### src/rtl/uart_fifo_ctrl_if.sv
// uart_fifo_ctrl_if: byte-wide CPU bus between the processor and the UART controller.
// The master drives address, strobes and write data. The slave returns combinational read data.
interface uart_fifo_ctrl_if;
  logic [15:0] addr;
  logic        we;
  logic        re;
  logic [7:0]  di;
  logic [7:0]  dout;

  modport master (output addr, we, re, di, input dout);
  modport slave  (input addr, we, re, di, output dout);
endinterface

### src/rtl/uart_fifo_ctrl.sv
// uart_fifo_ctrl: memory-mapped UART controller.
// It contains RX/TX FIFOs, a TX sequencing FSM, a programmable baud divisor and sticky overflow
// flags. It occupies 8 bytes at BaseAddr.
// Optional feature: define UART_IRQ_EN to add the IRQEN register (offset 4) and a registered irq.
module uart_fifo_ctrl #(
  parameter logic [15:0] BaseAddr = 16'hFF10,
  parameter int unsigned Depth    = 16,
  parameter int unsigned ClkHz    = 50000000,
  parameter int unsigned Baud     = 115200
) (
  input  logic               clk,
  input  logic               rst_n,
  uart_fifo_ctrl_if.slave    bus,
  input  logic [7:0]         uart_rx_data_i,
  input  logic               uart_rx_done_i,
  input  logic               uart_tx_done_i,
  output logic [7:0]         uart_tx_data_o,
  output logic               uart_transmit_o,
  output logic [15:0]        divisor_o,
  output logic               irq_o
);
  localparam int unsigned     PtrW       = $clog2(Depth);
  localparam int unsigned     CntW       = PtrW + 1;
  localparam logic [15:0]     DefaultDiv = 16'(ClkHz / Baud / 16);
  localparam logic [CntW-1:0] DepthCnt   = CntW'(Depth);

  typedef enum logic [1:0] {StIdle, StLoad, StStart, StWait} tx_state_e;

  // Address decode: only addr[15:3] selects the block.
  logic       sel;
  logic [2:0] off;
  logic       wr_data, wr_stat, wr_divlo, wr_divhi, rd_data;
  assign sel      = (bus.addr[15:3] == BaseAddr[15:3]);
  assign off      = bus.addr[2:0];
  assign wr_data  = bus.we & sel & (off == 3'd0);
  assign wr_stat  = bus.we & sel & (off == 3'd1);
  assign wr_divlo = bus.we & sel & (off == 3'd2);
  assign wr_divhi = bus.we & sel & (off == 3'd3);
  assign rd_data  = bus.re & sel & (off == 3'd0);

  // RX FIFO. A pop in the same cycle frees the slot for an incoming byte when full.
  logic [7:0]      rx_mem_q [Depth];
  logic [PtrW-1:0] rx_wptr_q, rx_rptr_q;
  logic [CntW-1:0] rx_cnt_q;
  logic            rx_nempty, rx_full, rx_pop, rx_push, rx_ovf_set;
  assign rx_nempty  = (rx_cnt_q != '0);
  assign rx_full    = (rx_cnt_q == DepthCnt);
  assign rx_pop     = rd_data & rx_nempty;
  assign rx_push    = uart_rx_done_i & (~rx_full | rx_pop);
  assign rx_ovf_set = uart_rx_done_i & rx_full & ~rx_pop;

  // TX FIFO. Pop is driven by the FSM in StLoad, which is entered only when non-empty.
  logic [7:0]      tx_mem_q [Depth];
  logic [PtrW-1:0] tx_wptr_q, tx_rptr_q;
  logic [CntW-1:0] tx_cnt_q;
  logic            tx_nempty, tx_empty, tx_full, tx_pop, tx_push, tx_ovf_set, tx_busy;
  assign tx_nempty  = (tx_cnt_q != '0);
  assign tx_empty   = ~tx_nempty;
  assign tx_full    = (tx_cnt_q == DepthCnt);
  assign tx_push    = wr_data & (~tx_full | tx_pop);
  assign tx_ovf_set = wr_data & tx_full & ~tx_pop;

  tx_state_e   state_q, state_d;
  logic [7:0]  tx_data_q, tx_data_d;
  logic [15:0] div_q, div_d;
  logic        rx_ovf_q, rx_ovf_d, tx_ovf_q, tx_ovf_d;
  logic [7:0]  irqen_rd;

  assign tx_busy        = (state_q != StIdle);
  assign uart_tx_data_o = tx_data_q;
  assign divisor_o      = div_q;

  // FIFO storage. The data arrays are not reset; pointers and counts define validity.
  always_ff @(posedge clk) begin
    if (rx_push) rx_mem_q[rx_wptr_q] <= uart_rx_data_i;
    if (tx_push) tx_mem_q[tx_wptr_q] <= bus.di;
  end

  // FIFO pointers and occupancy counts.
  always_ff @(posedge clk or negedge rst_n) begin
    if (!rst_n) begin
      rx_wptr_q <= '0;
      rx_rptr_q <= '0;
      rx_cnt_q  <= '0;
      tx_wptr_q <= '0;
      tx_rptr_q <= '0;
      tx_cnt_q  <= '0;
    end else begin
      if (rx_push) rx_wptr_q <= rx_wptr_q + PtrW'(1);
      if (rx_pop)  rx_rptr_q <= rx_rptr_q + PtrW'(1);
      rx_cnt_q <= rx_cnt_q + CntW'(rx_push) - CntW'(rx_pop);
      if (tx_push) tx_wptr_q <= tx_wptr_q + PtrW'(1);
      if (tx_pop)  tx_rptr_q <= tx_rptr_q + PtrW'(1);
      tx_cnt_q <= tx_cnt_q + CntW'(tx_push) - CntW'(tx_pop);
    end
  end

  // TX sequencing: load the head byte, pulse transmit for one cycle, then wait for the core.
  always_comb begin
    state_d         = state_q;
    tx_data_d       = tx_data_q;
    tx_pop          = 1'b0;
    uart_transmit_o = 1'b0;
    unique case (state_q)
      StIdle:  if (tx_nempty) state_d = StLoad;
      StLoad: begin
        tx_pop    = 1'b1;
        tx_data_d = tx_mem_q[tx_rptr_q];
        state_d   = StStart;
      end
      StStart: begin
        uart_transmit_o = 1'b1;
        state_d         = StWait;
      end
      StWait:  if (uart_tx_done_i) state_d = StIdle;
      default: state_d = StIdle;
    endcase
  end

  // Sticky flags: a set event wins over a same-cycle W1C. The divisor bytes are written
  // independently.
  always_comb begin
    rx_ovf_d = rx_ovf_set | (rx_ovf_q & ~(wr_stat & bus.di[4]));
    tx_ovf_d = tx_ovf_set | (tx_ovf_q & ~(wr_stat & bus.di[5]));
    div_d    = div_q;
    if (wr_divlo) div_d[7:0]  = bus.di;
    if (wr_divhi) div_d[15:8] = bus.di;
  end

  // Control state registers.
  always_ff @(posedge clk or negedge rst_n) begin
    if (!rst_n) begin
      state_q   <= StIdle;
      tx_data_q <= 8'h00;
      div_q     <= DefaultDiv;
      rx_ovf_q  <= 1'b0;
      tx_ovf_q  <= 1'b0;
    end else begin
      state_q   <= state_d;
      tx_data_q <= tx_data_d;
      div_q     <= div_d;
      rx_ovf_q  <= rx_ovf_d;
      tx_ovf_q  <= tx_ovf_d;
    end
  end

`ifdef UART_IRQ_EN
  logic [1:0] irqen_q;
  logic       irq_q;
  logic       wr_irqen;
  assign wr_irqen = bus.we & sel & (off == 3'd4);
  assign irqen_rd = {6'b0, irqen_q};
  assign irq_o    = irq_q;

  // Interrupt enables and registered level interrupt (one cycle behind its sources).
  always_ff @(posedge clk or negedge rst_n) begin
    if (!rst_n) begin
      irqen_q <= 2'b00;
      irq_q   <= 1'b0;
    end else begin
      if (wr_irqen) irqen_q <= bus.di[1:0];
      irq_q <= (irqen_q[0] & rx_nempty) | (irqen_q[1] & tx_empty & ~tx_busy);
    end
  end
`else
  assign irqen_rd = 8'h00;
  assign irq_o    = 1'b0;
`endif

  // Read mux: combinational on the address, zero outside the window and at unused offsets.
  always_comb begin
    bus.dout = 8'h00;
    if (sel) begin
      case (off)
        3'd0:    bus.dout = rx_nempty ? rx_mem_q[rx_rptr_q] : 8'h00;
        3'd1:    bus.dout = {2'b00, tx_ovf_q, rx_ovf_q, tx_busy, tx_empty, tx_full, rx_nempty};
        3'd2:    bus.dout = div_q[7:0];
        3'd3:    bus.dout = div_q[15:8];
        3'd4:    bus.dout = irqen_rd;
        default: bus.dout = 8'h00;
      endcase
    end
  end
endmodule

### src/flat_wrapper.sv
// flat-port wrapper written by rule: the top's interface ports become plain ports
module uart_fifo_ctrl_flat 
#(
  parameter logic [15:0] BaseAddr = 16'hFF10,
  parameter int unsigned Depth    = 16,
  parameter int unsigned ClkHz    = 50000000,
  parameter int unsigned Baud     = 115200
)
  (clk, rst_n, uart_rx_data_i, uart_rx_done_i, uart_tx_done_i, uart_tx_data_o, uart_transmit_o, divisor_o, irq_o, bus_addr, bus_we, bus_re, bus_di, bus_dout);
  uart_fifo_ctrl_if bus_i ();
  input  logic clk;
  input  logic rst_n;
  input  logic [7:0] uart_rx_data_i;
  input  logic uart_rx_done_i;
  input  logic uart_tx_done_i;
  output logic [7:0] uart_tx_data_o;
  output logic uart_transmit_o;
  output logic [15:0] divisor_o;
  output logic irq_o;
  input wire logic [$bits(bus_i.addr)-1:0] bus_addr;
  input wire logic [$bits(bus_i.we)-1:0] bus_we;
  input wire logic [$bits(bus_i.re)-1:0] bus_re;
  input wire logic [$bits(bus_i.di)-1:0] bus_di;
  output wire logic [$bits(bus_i.dout)-1:0] bus_dout;
  assign bus_i.addr = bus_addr;
  assign bus_i.we = bus_we;
  assign bus_i.re = bus_re;
  assign bus_i.di = bus_di;
  assign bus_dout = bus_i.dout;
  uart_fifo_ctrl #(.BaseAddr(BaseAddr), .Depth(Depth), .ClkHz(ClkHz), .Baud(Baud)) u_core (.clk(clk), .rst_n(rst_n), .bus(bus_i), .uart_rx_data_i(uart_rx_data_i), .uart_rx_done_i(uart_rx_done_i), .uart_tx_done_i(uart_tx_done_i), .uart_tx_data_o(uart_tx_data_o), .uart_transmit_o(uart_transmit_o), .divisor_o(divisor_o), .irq_o(irq_o));
endmodule
### config.mk
export PLATFORM = asap7
export DESIGN_NAME = uart_fifo_ctrl_flat
export DESIGN_NICKNAME = d
export VERILOG_FILES = /design/src/rtl/uart_fifo_ctrl_if.sv /design/src/rtl/uart_fifo_ctrl.sv /design/src/flat_wrapper.sv
export SDC_FILE = /design/constraint.sdc
export NUM_CORES = 1
export LEC_CHECK = 0
export BUFFER_PORTS_ARGS = -buffer_cell BUFx2_ASAP7_75t_R
export CORE_ASPECT_RATIO = 1.2
export CORE_UTILIZATION = 53
export CORNER = TC
export CTS_CLUSTER_DIAMETER = 30
export CTS_CLUSTER_SIZE = 20
export DETAILED_ROUTE_END_ITERATION = 8
export GPL_TIMING_DRIVEN = 0
export PLACE_DENSITY = 0.74
export SETUP_SLACK_MARGIN = 30.0
export SKIP_CTS_REPAIR_TIMING = 1
export SLEW_MARGIN = 20
export SYNTH_ARGS = -nofsm -noshare
export SYNTH_HDL_FRONTEND = slang
export SYNTH_SLANG_ARGS = --single-unit
### constraint.sdc
# times in ps, capacitances in fF
create_clock -name clk -period 670 [get_ports clk]
set_input_delay 33.5 -clock clk [delete_from_list [all_inputs] [get_ports clk]]
set_output_delay 33.5 -clock clk [all_outputs]
set_load 1 [all_outputs]
==> results of run 1 <==
[worst max-delay path, cell delays in order (launching register included)]
cell	delay (ps)
DFFASRHQNx1	54
BUFx2	27
BUFx2	35
BUFx2	47
NAND2x1	14
OA211x2	40
OA33x2	40
AND3x1	27
OA21x2	28
BUFx2	19
[cells by family after synthesis]
| family | count (synthesis) | synth area share (%) |
|---|---|---|
| xor+xnor | 24 | 1.56 |
| compound gates | 755 | 37.9 |
| flops | 310 | 38.5 |
| buf+inv | 422 | 9.85 |
| other cells | 2 | 0.0355 |
| fa+ha+maj | 1 | 0.0827 |
| simple gates | 332 | 12.0 |
[Yosys cell counts, types with 24 or more instances]
library cell	number	share of area, %
AND2x2	24	0.85
AO211x2	88	8.3
AO21x1	66	2.3
BUFx2	139	4.1
DFFASRHQNx1	54	8.3
DFFHQNx1	256	30
INVx1	251	4.4
NAND2x1	170	6.0
OA211x2	181	8.6
OA21x2	246	10
OAI21x1	136	6.4
OR3x1	55	1.9
XNOR2x2	24	1.6
[cells in the final DEF (no fill, tap or decap), types with 5 or more instances in the layout]
cell and n:
OA21x2 246, OR2x2 23, AND2x2 24, BUFx4f 5, NAND2x1 170, TIEHIx1 54
OR3x1 55, INVx1 251, DFFHQNx1 256, BUFx2 237, DFFASRHQNx1 54, OA211x2 181
AND4x1 8, BUFx3 22, AND5x1 6, XNOR2x2 24, OA33x2 15, AO211x2 88
OAI21x1 136, OR4x1 8, AO21x1 66, AND3x1 22, NOR2x1 11, BUFx16f 17
AOI21x1 13
[state kept, by name, indices dropped and copies added (netlist names)]
register and flops:
u_core.rx_mem_q 128, u_core.tx_mem_q 128, u_core.rx_wptr_q 4, u_core.divisor_o 16
u_core.tx_wptr_q 4, u_core.uart_tx_data_o 8, u_core.tx_cnt_q 5, u_core.tx_rptr_q 4
u_core.rx_rptr_q 4, u_core.state_q 2, u_core.rx_ovf_q 1, u_core.tx_ovf_q 1
u_core.rx_cnt_q 5
[per-layer routing]
| layer | global-route usage [%] | share of wire [%] | vias to the layer above |
|---|---|---|---|
| M1 | - | - | 6614 |
| M2 | 28.4 | 33 | 10000 |
| M3 | 29.2 | 53 | 1230 |
| M4 | 2.08 | 10 | 184 |
| M5 | 3.05 | 3.7 | 2 |
| M6 | 0 | 0 | 0 |
| M7 | 0 | 0 | - |
[worst max path at each step]
stage / from / to / slack (ps)
3_3_place_gp: u_core.rx_cnt_q[1] / u_core.rx_mem_q[6][2] / 307
6_report: u_core.rx_rptr_q[0] / bus_dout[5] / 208
4_1_cts: u_core.rx_rptr_q[0] / bus_dout[5] / 214
3_5_place_dp: u_core.rx_cnt_q[1] / u_core.rx_mem_q[5][2] / 306
2_1_floorplan: u_core.state_q[0] / u_core.tx_cnt_q[4] / 328
5_1_grt: u_core.rx_rptr_q[0] / bus_dout[5] / 198
[area by class of cell]
cell class / instances / area (sq um) / share of cell area [%]
Buffer: 171 / 13.3 / 4.97
Clock buffer: 30 / 6.46 / 2.41
Clock inverter: 1 / 0.321 / 0.120
Inverter: 251 / 11.0 / 4.10
Multi-Input combinational cell: 1112 / 127 / 47.5
Sequential cell: 310 / 95.1 / 35.5
Tap cell: 174 / 5.07 / 1.89
Tie cell: 55 / 2.41 / 0.898
Timing Repair Buffer: 89 / 6.93 / 2.59
[through the flow]
| step | instance area (sq um) | utilization, % | total power [mW] | std cells |
|---|---|---|---|---|
| final | 268 | 58.0 | 1.97 | 2193 |
| after global routing | 268 | 58.0 | 2.01 | 2193 |
| after CTS | 266 | 57.6 | 1.96 | 2167 |
| after detailed placement | 259 | 56.1 | 1.58 | 2136 |
| after global placement | 259 | 56.0 | 1.57 | 2134 |
| after floorplan | 249 | - | 1.46 | 1899 |
[power groups by stage]
stage | Combinational [mW] | Clock [mW] | Sequential [mW]
global placement | 0.674 | 0 | 0.896
finish | 0.697 | 0.389 | 0.880
floorplan | 0.577 | 0 | 0.884
global route | 0.718 | 0.404 | 0.887
detailed placement | 0.681 | 0 | 0.897
CTS | 0.685 | 0.390 | 0.881
==> results.py, run 1 <==
metrics = {
    "sta": {
        "whs_ps": 3.78,
        "setup_tns_ps": 0,
        "rsz0062_at_grt": "false",
        "skew_ps": 10.1,
        "fin_ws_ps": 208,
        "drv_slew": 0,
        "fin_crit_sh_pct": 68.9,
        "tightest_slew_ps": 113,
        "max_freq_ghz": 2.17,
        "setup_viol": 0,
        "slew_headroom_pct": 64.8,
        "min_period_ps": 462,
        "hold_viol": 0,
    },
    "synth": {
        "synthDistinctLibCells": 37,
        "yosysWarnings": 1,
        "avgSynthCellArea_sq_um": 0.134,
        "async_flop_share_pct": 17.4,
        "ys.flop_type": "DFFHQNx1",
        "syn_area_sq_um": 247,
        "yosysSeqAreaShare_pct": 38.5,
        "syn_inst": 1846,
        "yosys_register_bits": 310,
    },
    "power_and_ir_drop": {
        "ir_drop_uv": 3500,
        "combPwrFrac_pct": 35.4,
        "seq_power_share_pct": 44.8,
        "p_leak_nw": 249,
        "power.density_mw_per_mm2": 7340,
        "clkPwrFrac_pct": 19.8,
        "intPower_mw": 1.34,
        "p_sw_mw": 0.626,
        "swShare_pct": 31.8,
    },
    "grt": {
        "grt_usage_pct": 13.0,
        "grt_start_max_net_pins": 22,
        "overflow": 0,
        "grt_pass1_wl_microns": 9030,
        "grt_pass1_vias": 15500,
    },
    "placement": {
        "gp_congestion": 0.653,
        "port_buffers": 61,
        "place_ws_ps": 306,
        "hpwlAfterDp_microns": 4580,
    },
    "worst_setup_path": {
        "regToRegEndpoint": "u_core.rx_mem_q[6][2]",
        "rr_startpoint": "u_core.rx_cnt_q[1]",
        "worstRegToRegCells": 7,
        "end_kind": "output pin",
        "cp.required_ps": 637,
        "cp.arrival_ps": 428,
        "r2r_slack_ps": 298,
        "cp_max_fo": 10,
        "cp-start-kind": "register",
        "criticalPathCategory": "reg -> out",
    },
    "clocking": {
        "cts_tree": "done",
        "cts_buffer_depth": 3,
        "clk_latency_ps": 91,
        "cts_root_buffer": "BUFx8",
        "clock-sinks": 310,
        "htreeDepth": 1,
        "path_clk_slew_ps": 16,
        "cts_buffers": 19,
    },
    "die": {
        "core_sq_um": 462,
        "io_pins": 72,
        "die_width_microns": 21.7,
        "rows": 87,
        "dieHeight_microns": 25.6,
        "die_area_sq_um": 556,
        "start_util_pct": 53.4,
    },
    "route": {
        "wl_per_cell_microns": 2.84,
        "drc_errors": 0,
        "dr_total_vias": 18100,
        "drtPass1Iterations": 4,
        "via_per_inst": 8.23,
        "drt-m2-wl_microns": 2070,
        "ant_nets": 0,
        "m4_length_microns": 628,
        "drt_iter0_markers": 426,
        "wl_m3_microns": 3290,
        "drt_wl_total_microns": 6220,
    },
    "job": {
        "cap_violations": 0,
    },
    "finish": {
        "area_growth_pct": 8.55,
        "nFillCells": 2377,
        "drive_above_1_share_pct": 44.3,
        "fin_nets": 2048,
        "diodes": 0,
    },
    "worst_hold_path": {
        "whs_endpoint": "u_core.rx_ovf_q",
        "hold_path.class": "in -> reg",
        "min_from": "uart_rx_done_i",
        "holdPathStages": 3,
    },
    "run_status": {
        "status": "finished, final reports clean",
    },
}
Power figures use the tool's default switching activity.
==> inputs of run 2 (changes only) <==
- clock period: 670 -> 450 ps (I/O delays scaled with it)
==> results.py, run 2 (synthesis gave the netlist of run 1 again) <==
metrics = {
    "finish": {
        "layout_commonest_cell": "DFFHQNx1",
        "layout_common_cells": "256 x DFFHQNx1, 250 x INVx1, 248 x BUFx2, 246 x OA21x2, 181 x OA211x2",
        "fin_util_pct": 58.5,
        "diodes": 0,
        "fin_nets": 2072,
        "drive_above_1_share_pct": 45.0,
        "nFillCells": 2374,
        "area_growth_pct": 9.46,
    },
    "worst_hold_path": {
        "hold_path.class": "in -> reg",
        "whs_endpoint": "u_core.rx_ovf_q",
        "min_from": "bus_di[4]",
        "holdPathStages": 5,
    },
    "die": {
        "io_pins": 72,
        "die_width_microns": 21.7,
        "core_sq_um": 462,
        "rows": 87,
        "start_util_pct": 53.4,
        "dieHeight_microns": 25.6,
        "die_area_sq_um": 556,
    },
    "worst_setup_path": {
        "cp.required_ps": 428,
        "cp_slowest_stage_delay_ps": 56,
        "r2r_slack_ps": 85,
        "worst_path_max_delay_cell": "DFFASRHQNx1",
        "path_cells": "BUFx3, BUFx6f, BUFx2, OA211x2, OA33x2, AND3x1, OA21x2, BUFx2",
        "worstRegToRegCells": 8,
        "cp.arrival_ps": 388,
        "cp_max_fo": 10,
        "end_kind": "output pin",
        "criticalPathCategory": "reg -> out",
        "rr_startpoint": "u_core.tx_cnt_q[1]",
        "cp-start-kind": "register",
        "regToRegEndpoint": "u_core.tx_mem_q[5][7]",
        "cpMostUsedCell": "BUFx2",
    },
    "placement": {
        "hpwlAfterDp_microns": 4580,
        "port_buffers": 61,
        "place_ws_ps": 85.6,
        "gp_congestion": 0.653,
    },
    "route": {
        "wl_per_cell_microns": 2.85,
        "drt_wl_total_microns": 6310,
        "drt_iter0_markers": 455,
        "dr_total_vias": 18200,
        "drc_errors": 0,
        "via_per_inst": 8.21,
        "ant_nets": 0,
        "drtPass1Iterations": 4,
    },
    "power_and_ir_drop": {
        "power.density_mw_per_mm2": 10900,
        "ir_drop_uv": 5240,
        "p_leak_nw": 252,
    },
    "clocking": {
        "clock-sinks": 310,
        "clk_latency_ps": 91,
        "cts_buffer_depth": 3,
        "htreeDepth": 1,
        "cts_root_buffer": "BUFx8",
        "cts_buffers": 19,
        "path_clk_slew_ps": 17,
        "cts_tree": "done",
    },
    "grt": {
        "overflow": 0,
        "grt_pass1_wl_microns": 9030,
        "grt_start_max_net_pins": 22,
        "grt_usage_pct": 13.0,
        "grt_pass1_vias": 15500,
    },
    "sta": {
        "setup_viol": 0,
        "fin_crit_sh_pct": 91.3,
        "setup_tns_ps": 0,
        "skew_ps": 10.1,
        "tightest_slew_ps": 114,
        "drv_slew": 0,
        "slew_headroom_pct": 64.3,
        "rsz0062_at_grt": "true",
        "max_freq_ghz": 2.43,
        "fin_ws_ps": 39.1,
        "hold_viol": 0,
        "min_period_ps": 411,
    },
    "job": {
        "cap_violations": 0,
    },
    "run_status": {
        "status": "finished, final reports clean",
    },
}
==> run 2: cell types whose count changed in the layout (fill, tap and decap cells not counted), sizes merged <==
cell,change
BUF,+24
==> run 2: worst max path at each step <==
stage	startpoint	to	cells after the start
after floorplan	u_core.state_q[0]	u_core.tx_cnt_q[4]	9
after global placement	u_core.rx_cnt_q[1]	u_core.rx_mem_q[6][2]	7
after detailed placement	u_core.rx_cnt_q[1]	u_core.rx_mem_q[5][2]	7
after CTS	u_core.rx_rptr_q[0]	bus_dout[5]	9
after global routing	u_core.rx_rptr_q[0]	bus_dout[5]	8
final	u_core.rx_rptr_q[0]	bus_dout[1]	8
==> run 2: worst max-delay path: cells and delay by family (launching register included) <==
kind                   cells  cell delay [ps]
buffers and inverters      4              108
AO/OA/AOI/OAI              3              106
AND/OR/NAND/NOR            1               25
flip-flops                 1               56
==> run 2: area by class of cell <==
cell class	count	area (sq um)	share of cell area (%)
buffer	171	13.7	5.08
inverter	251	11.0	4.07
multi-input combinational	1112	127	47.1
clock inverter	1	0.321	0.119
tap	174	5.07	1.88
tie	55	2.41	0.891
timing repair buffer	113	8.76	3.24
clock buffer	30	6.46	2.39
sequential	310	95.1	35.2
==> run 2: power breakdown <==
part | switching, mW | leakage (nW) | internal (mW) | total [mW]
combinational | 0.521 | 176 | 0.534 | 1.06
clock | 0.287 | 9.86 | 0.293 | 0.580
sequential | 0.129 | 66.6 | 1.18 | 1.31
total | 0.937 | 252 | 2.01 | 2.94
==> run 2: metrics by stage <==
step                      hold slack [ps]  area [sq um]  cells  power [mW]
after floorplan                     -4.17           249   1899        2.17
after global placement               57.3           259   2134        2.34
after detailed placement             34.4           259   2136        2.35
after CTS                           -65.3           266   2167        2.91
after global routing               0.0605           270   2217        3.01
final                                3.54           270   2217        2.94
==> run 2: metal layers <==
| metal | vias up | wire (microns) | GRT usage, % | share of wire, % |
|---|---|---|---|---|
| M3 | 1223 | 3370 | 29.2 | 53 |
| M1 | 6662 | - | - | - |
| M7 | - | 0 | 0 | 0 |
| M5 | 2 | 228 | 3.05 | 3.6 |
| M2 | 10100 | 2050 | 28.4 | 32 |
| M6 | 0 | 0 | 0 | 0 |
| M4 | 187 | 666 | 2.08 | 11 |
==> inputs of run 3 (changes only) <==
- CORE_ASPECT_RATIO: 1.2 -> unset
==> results.py, run 3 (synthesis gave the netlist of run 1 again) <==
metrics = {
    "route": {
        "dr_total_vias": 18000,
        "drt_iter0_markers": 551,
        "drtPass1Iterations": 4,
        "m4_length_microns": 855,
        "drt_wl_total_microns": 6200,
        "drt-m2-wl_microns": 2240,
        "wl_per_cell_microns": 2.82,
        "ant_nets": 0,
        "wl_m3_microns": 2930,
        "via_per_inst": 8.21,
        "top_layer": "M6",
        "drc_errors": 0,
    },
    "job": {
        "cap_violations": 0,
    },
    "worst_setup_path": {
        "cp-start-kind": "register",
        "end_kind": "output pin",
        "cp_slowest_stage_delay_ps": 55,
        "criticalPathCategory": "reg -> out",
        "path_cells": "BUFx2, INVx1, OA211x2, OA33x2, OA211x2, OA21x2, BUFx2",
        "cp.required_ps": 428,
        "cp_max_fo": 10,
        "worst_path_max_delay_cell": "DFFASRHQNx1",
        "worst-path-buf-inv": 3,
        "rr_startpoint": "u_core.state_q[0]",
        "cp.arrival_ps": 385,
        "r2r_slack_ps": 73,
        "worstRegToRegCells": 9,
        "crit_family": "compound AO/OA/AOI/OAI gates",
        "regToRegEndpoint": "u_core.tx_cnt_q[4]",
    },
    "clocking": {
        "cts_buffer_depth": 3,
        "clock-sinks": 310,
        "path_clk_slew_ps": 19,
        "htreeDepth": 1,
        "clk_latency_ps": 90,
        "cts_root_buffer": "BUFx8",
        "cts_tree": "done",
        "cts_buffers": 19,
    },
    "sta": {
        "drv_slew": 0,
        "rsz0062_at_grt": "false",
        "setup_viol": 0,
        "slew_headroom_pct": 62.9,
        "max_freq_ghz": 2.45,
        "hold_viol": 0,
        "min_period_ps": 407,
        "setup_tns_ps": 0,
        "fin_crit_sh_pct": 90.5,
        "tightest_slew_ps": 119,
        "skew_ps": 9.40,
    },
    "placement": {
        "gp_congestion": 0.653,
        "port_buffers": 61,
        "place_inst": 2120,
        "place_area_sq_um": 259,
        "hpwlAfterDp_microns": 4530,
    },
    "finish": {
        "nFillCells": 2326,
        "drive_above_1_share_pct": 44.9,
        "area_growth_pct": 9.00,
        "fin_nets": 2068,
        "layout_common_cells": "256 x DFFHQNx1, 251 x INVx1, 247 x BUFx2, 246 x OA21x2, 181 x OA211x2",
        "diodes": 0,
        "layout_commonest_cell": "DFFHQNx1",
        "final_area_sq_um": 269,
        "instances_no_fill": 2195,
    },
    "worst_hold_path": {
        "hold_path.class": "in -> reg",
        "holdPathStages": 5,
        "min_from": "uart_tx_done_i",
        "whs_endpoint": "u_core.state_q[1]",
    },
    "die": {
        "io_pins": 72,
        "die_area_sq_um": 556,
        "core_sq_um": 460,
        "die_width_microns": 23.6,
        "start_util_pct": 53.7,
        "dieHeight_microns": 23.6,
        "rows": 79,
    },
    "grt": {
        "grt_start_max_net_pins": 22,
        "grt_pass1_wl_microns": 8980,
        "overflow": 0,
        "grt_pass1_vias": 15400,
        "grt_usage_pct": 12.8,
    },
    "power_and_ir_drop": {
        "ir_drop_uv": 6530,
        "power.density_mw_per_mm2": 10900,
        "p_leak_nw": 251,
    },
    "run_status": {
        "status": "finished, final reports clean",
    },
}
[run 3: routing by layer]
metal | global-route usage, % | vias up
M7 | 0 | -
M6 | 0 | 0
M5 | 2.27 | 2
M4 | 3.39 | 138
M3 | 25.1 | 1326
M2 | 32.0 | 9900
M1 | - | 6652
[run 3: stage by stage]
step	worst slack, ps	hold slack, ps	total power, mW	utilization [%]
floorplan	108	-4.17	2.17	-
CTS	12.4	-61.0	2.90	57.7
detailed placement	78.7	36.7	2.35	56.3
finish	42.6	3.08	2.92	58.5
global route	30.8	0.666	2.99	58.5
global placement	81.2	57.8	2.33	56.2
[run 3: worst max path at each step]
stage               cells after the start                 from  slack (ps)                endpoint
global route                            7  u_core.rx_rptr_q[1]          31             bus_dout[3]
finish                                  7  u_core.rx_rptr_q[1]          43             bus_dout[3]
CTS                                     9  u_core.rx_rptr_q[0]          12             bus_dout[2]
floorplan                               9    u_core.state_q[0]         108      u_core.tx_cnt_q[4]
detailed placement                      9    u_core.state_q[0]          79      u_core.tx_cnt_q[4]
global placement                        7   u_core.rx_cnt_q[1]          81  u_core.rx_mem_q[10][4]
[run 3: tightest hold or removal path, delay by kind of cell]
| family | cells | cell delay (ps) |
|---|---|---|
| buf+inv | 3 | 49 |
| simple gates | 2 | 33 |
[run 3: where the power goes]
group / internal [mW] / total (mW) / leakage [nW] / switching, mW
sequential: 1.18 / 1.31 / 66.6 / 0.134
clock: 0.288 / 0.573 / 9.72 / 0.285
combinational: 0.528 / 1.04 / 175 / 0.509
[run 3: cell type report]
class / count / area, sq um / area share [%]
Buffer: 171 / 13.6 / 5.04
Tie cell: 55 / 2.41 / 0.894
Clock buffer: 28 / 6.31 / 2.35
Multi-Input combinational cell: 1112 / 127 / 47.4
Sequential cell: 310 / 95.1 / 35.4
Tap cell: 158 / 4.61 / 1.71
Inverter: 251 / 11.0 / 4.08
Clock inverter: 1 / 0.146 / 0.0542
Timing Repair Buffer: 109 / 8.41 / 3.13
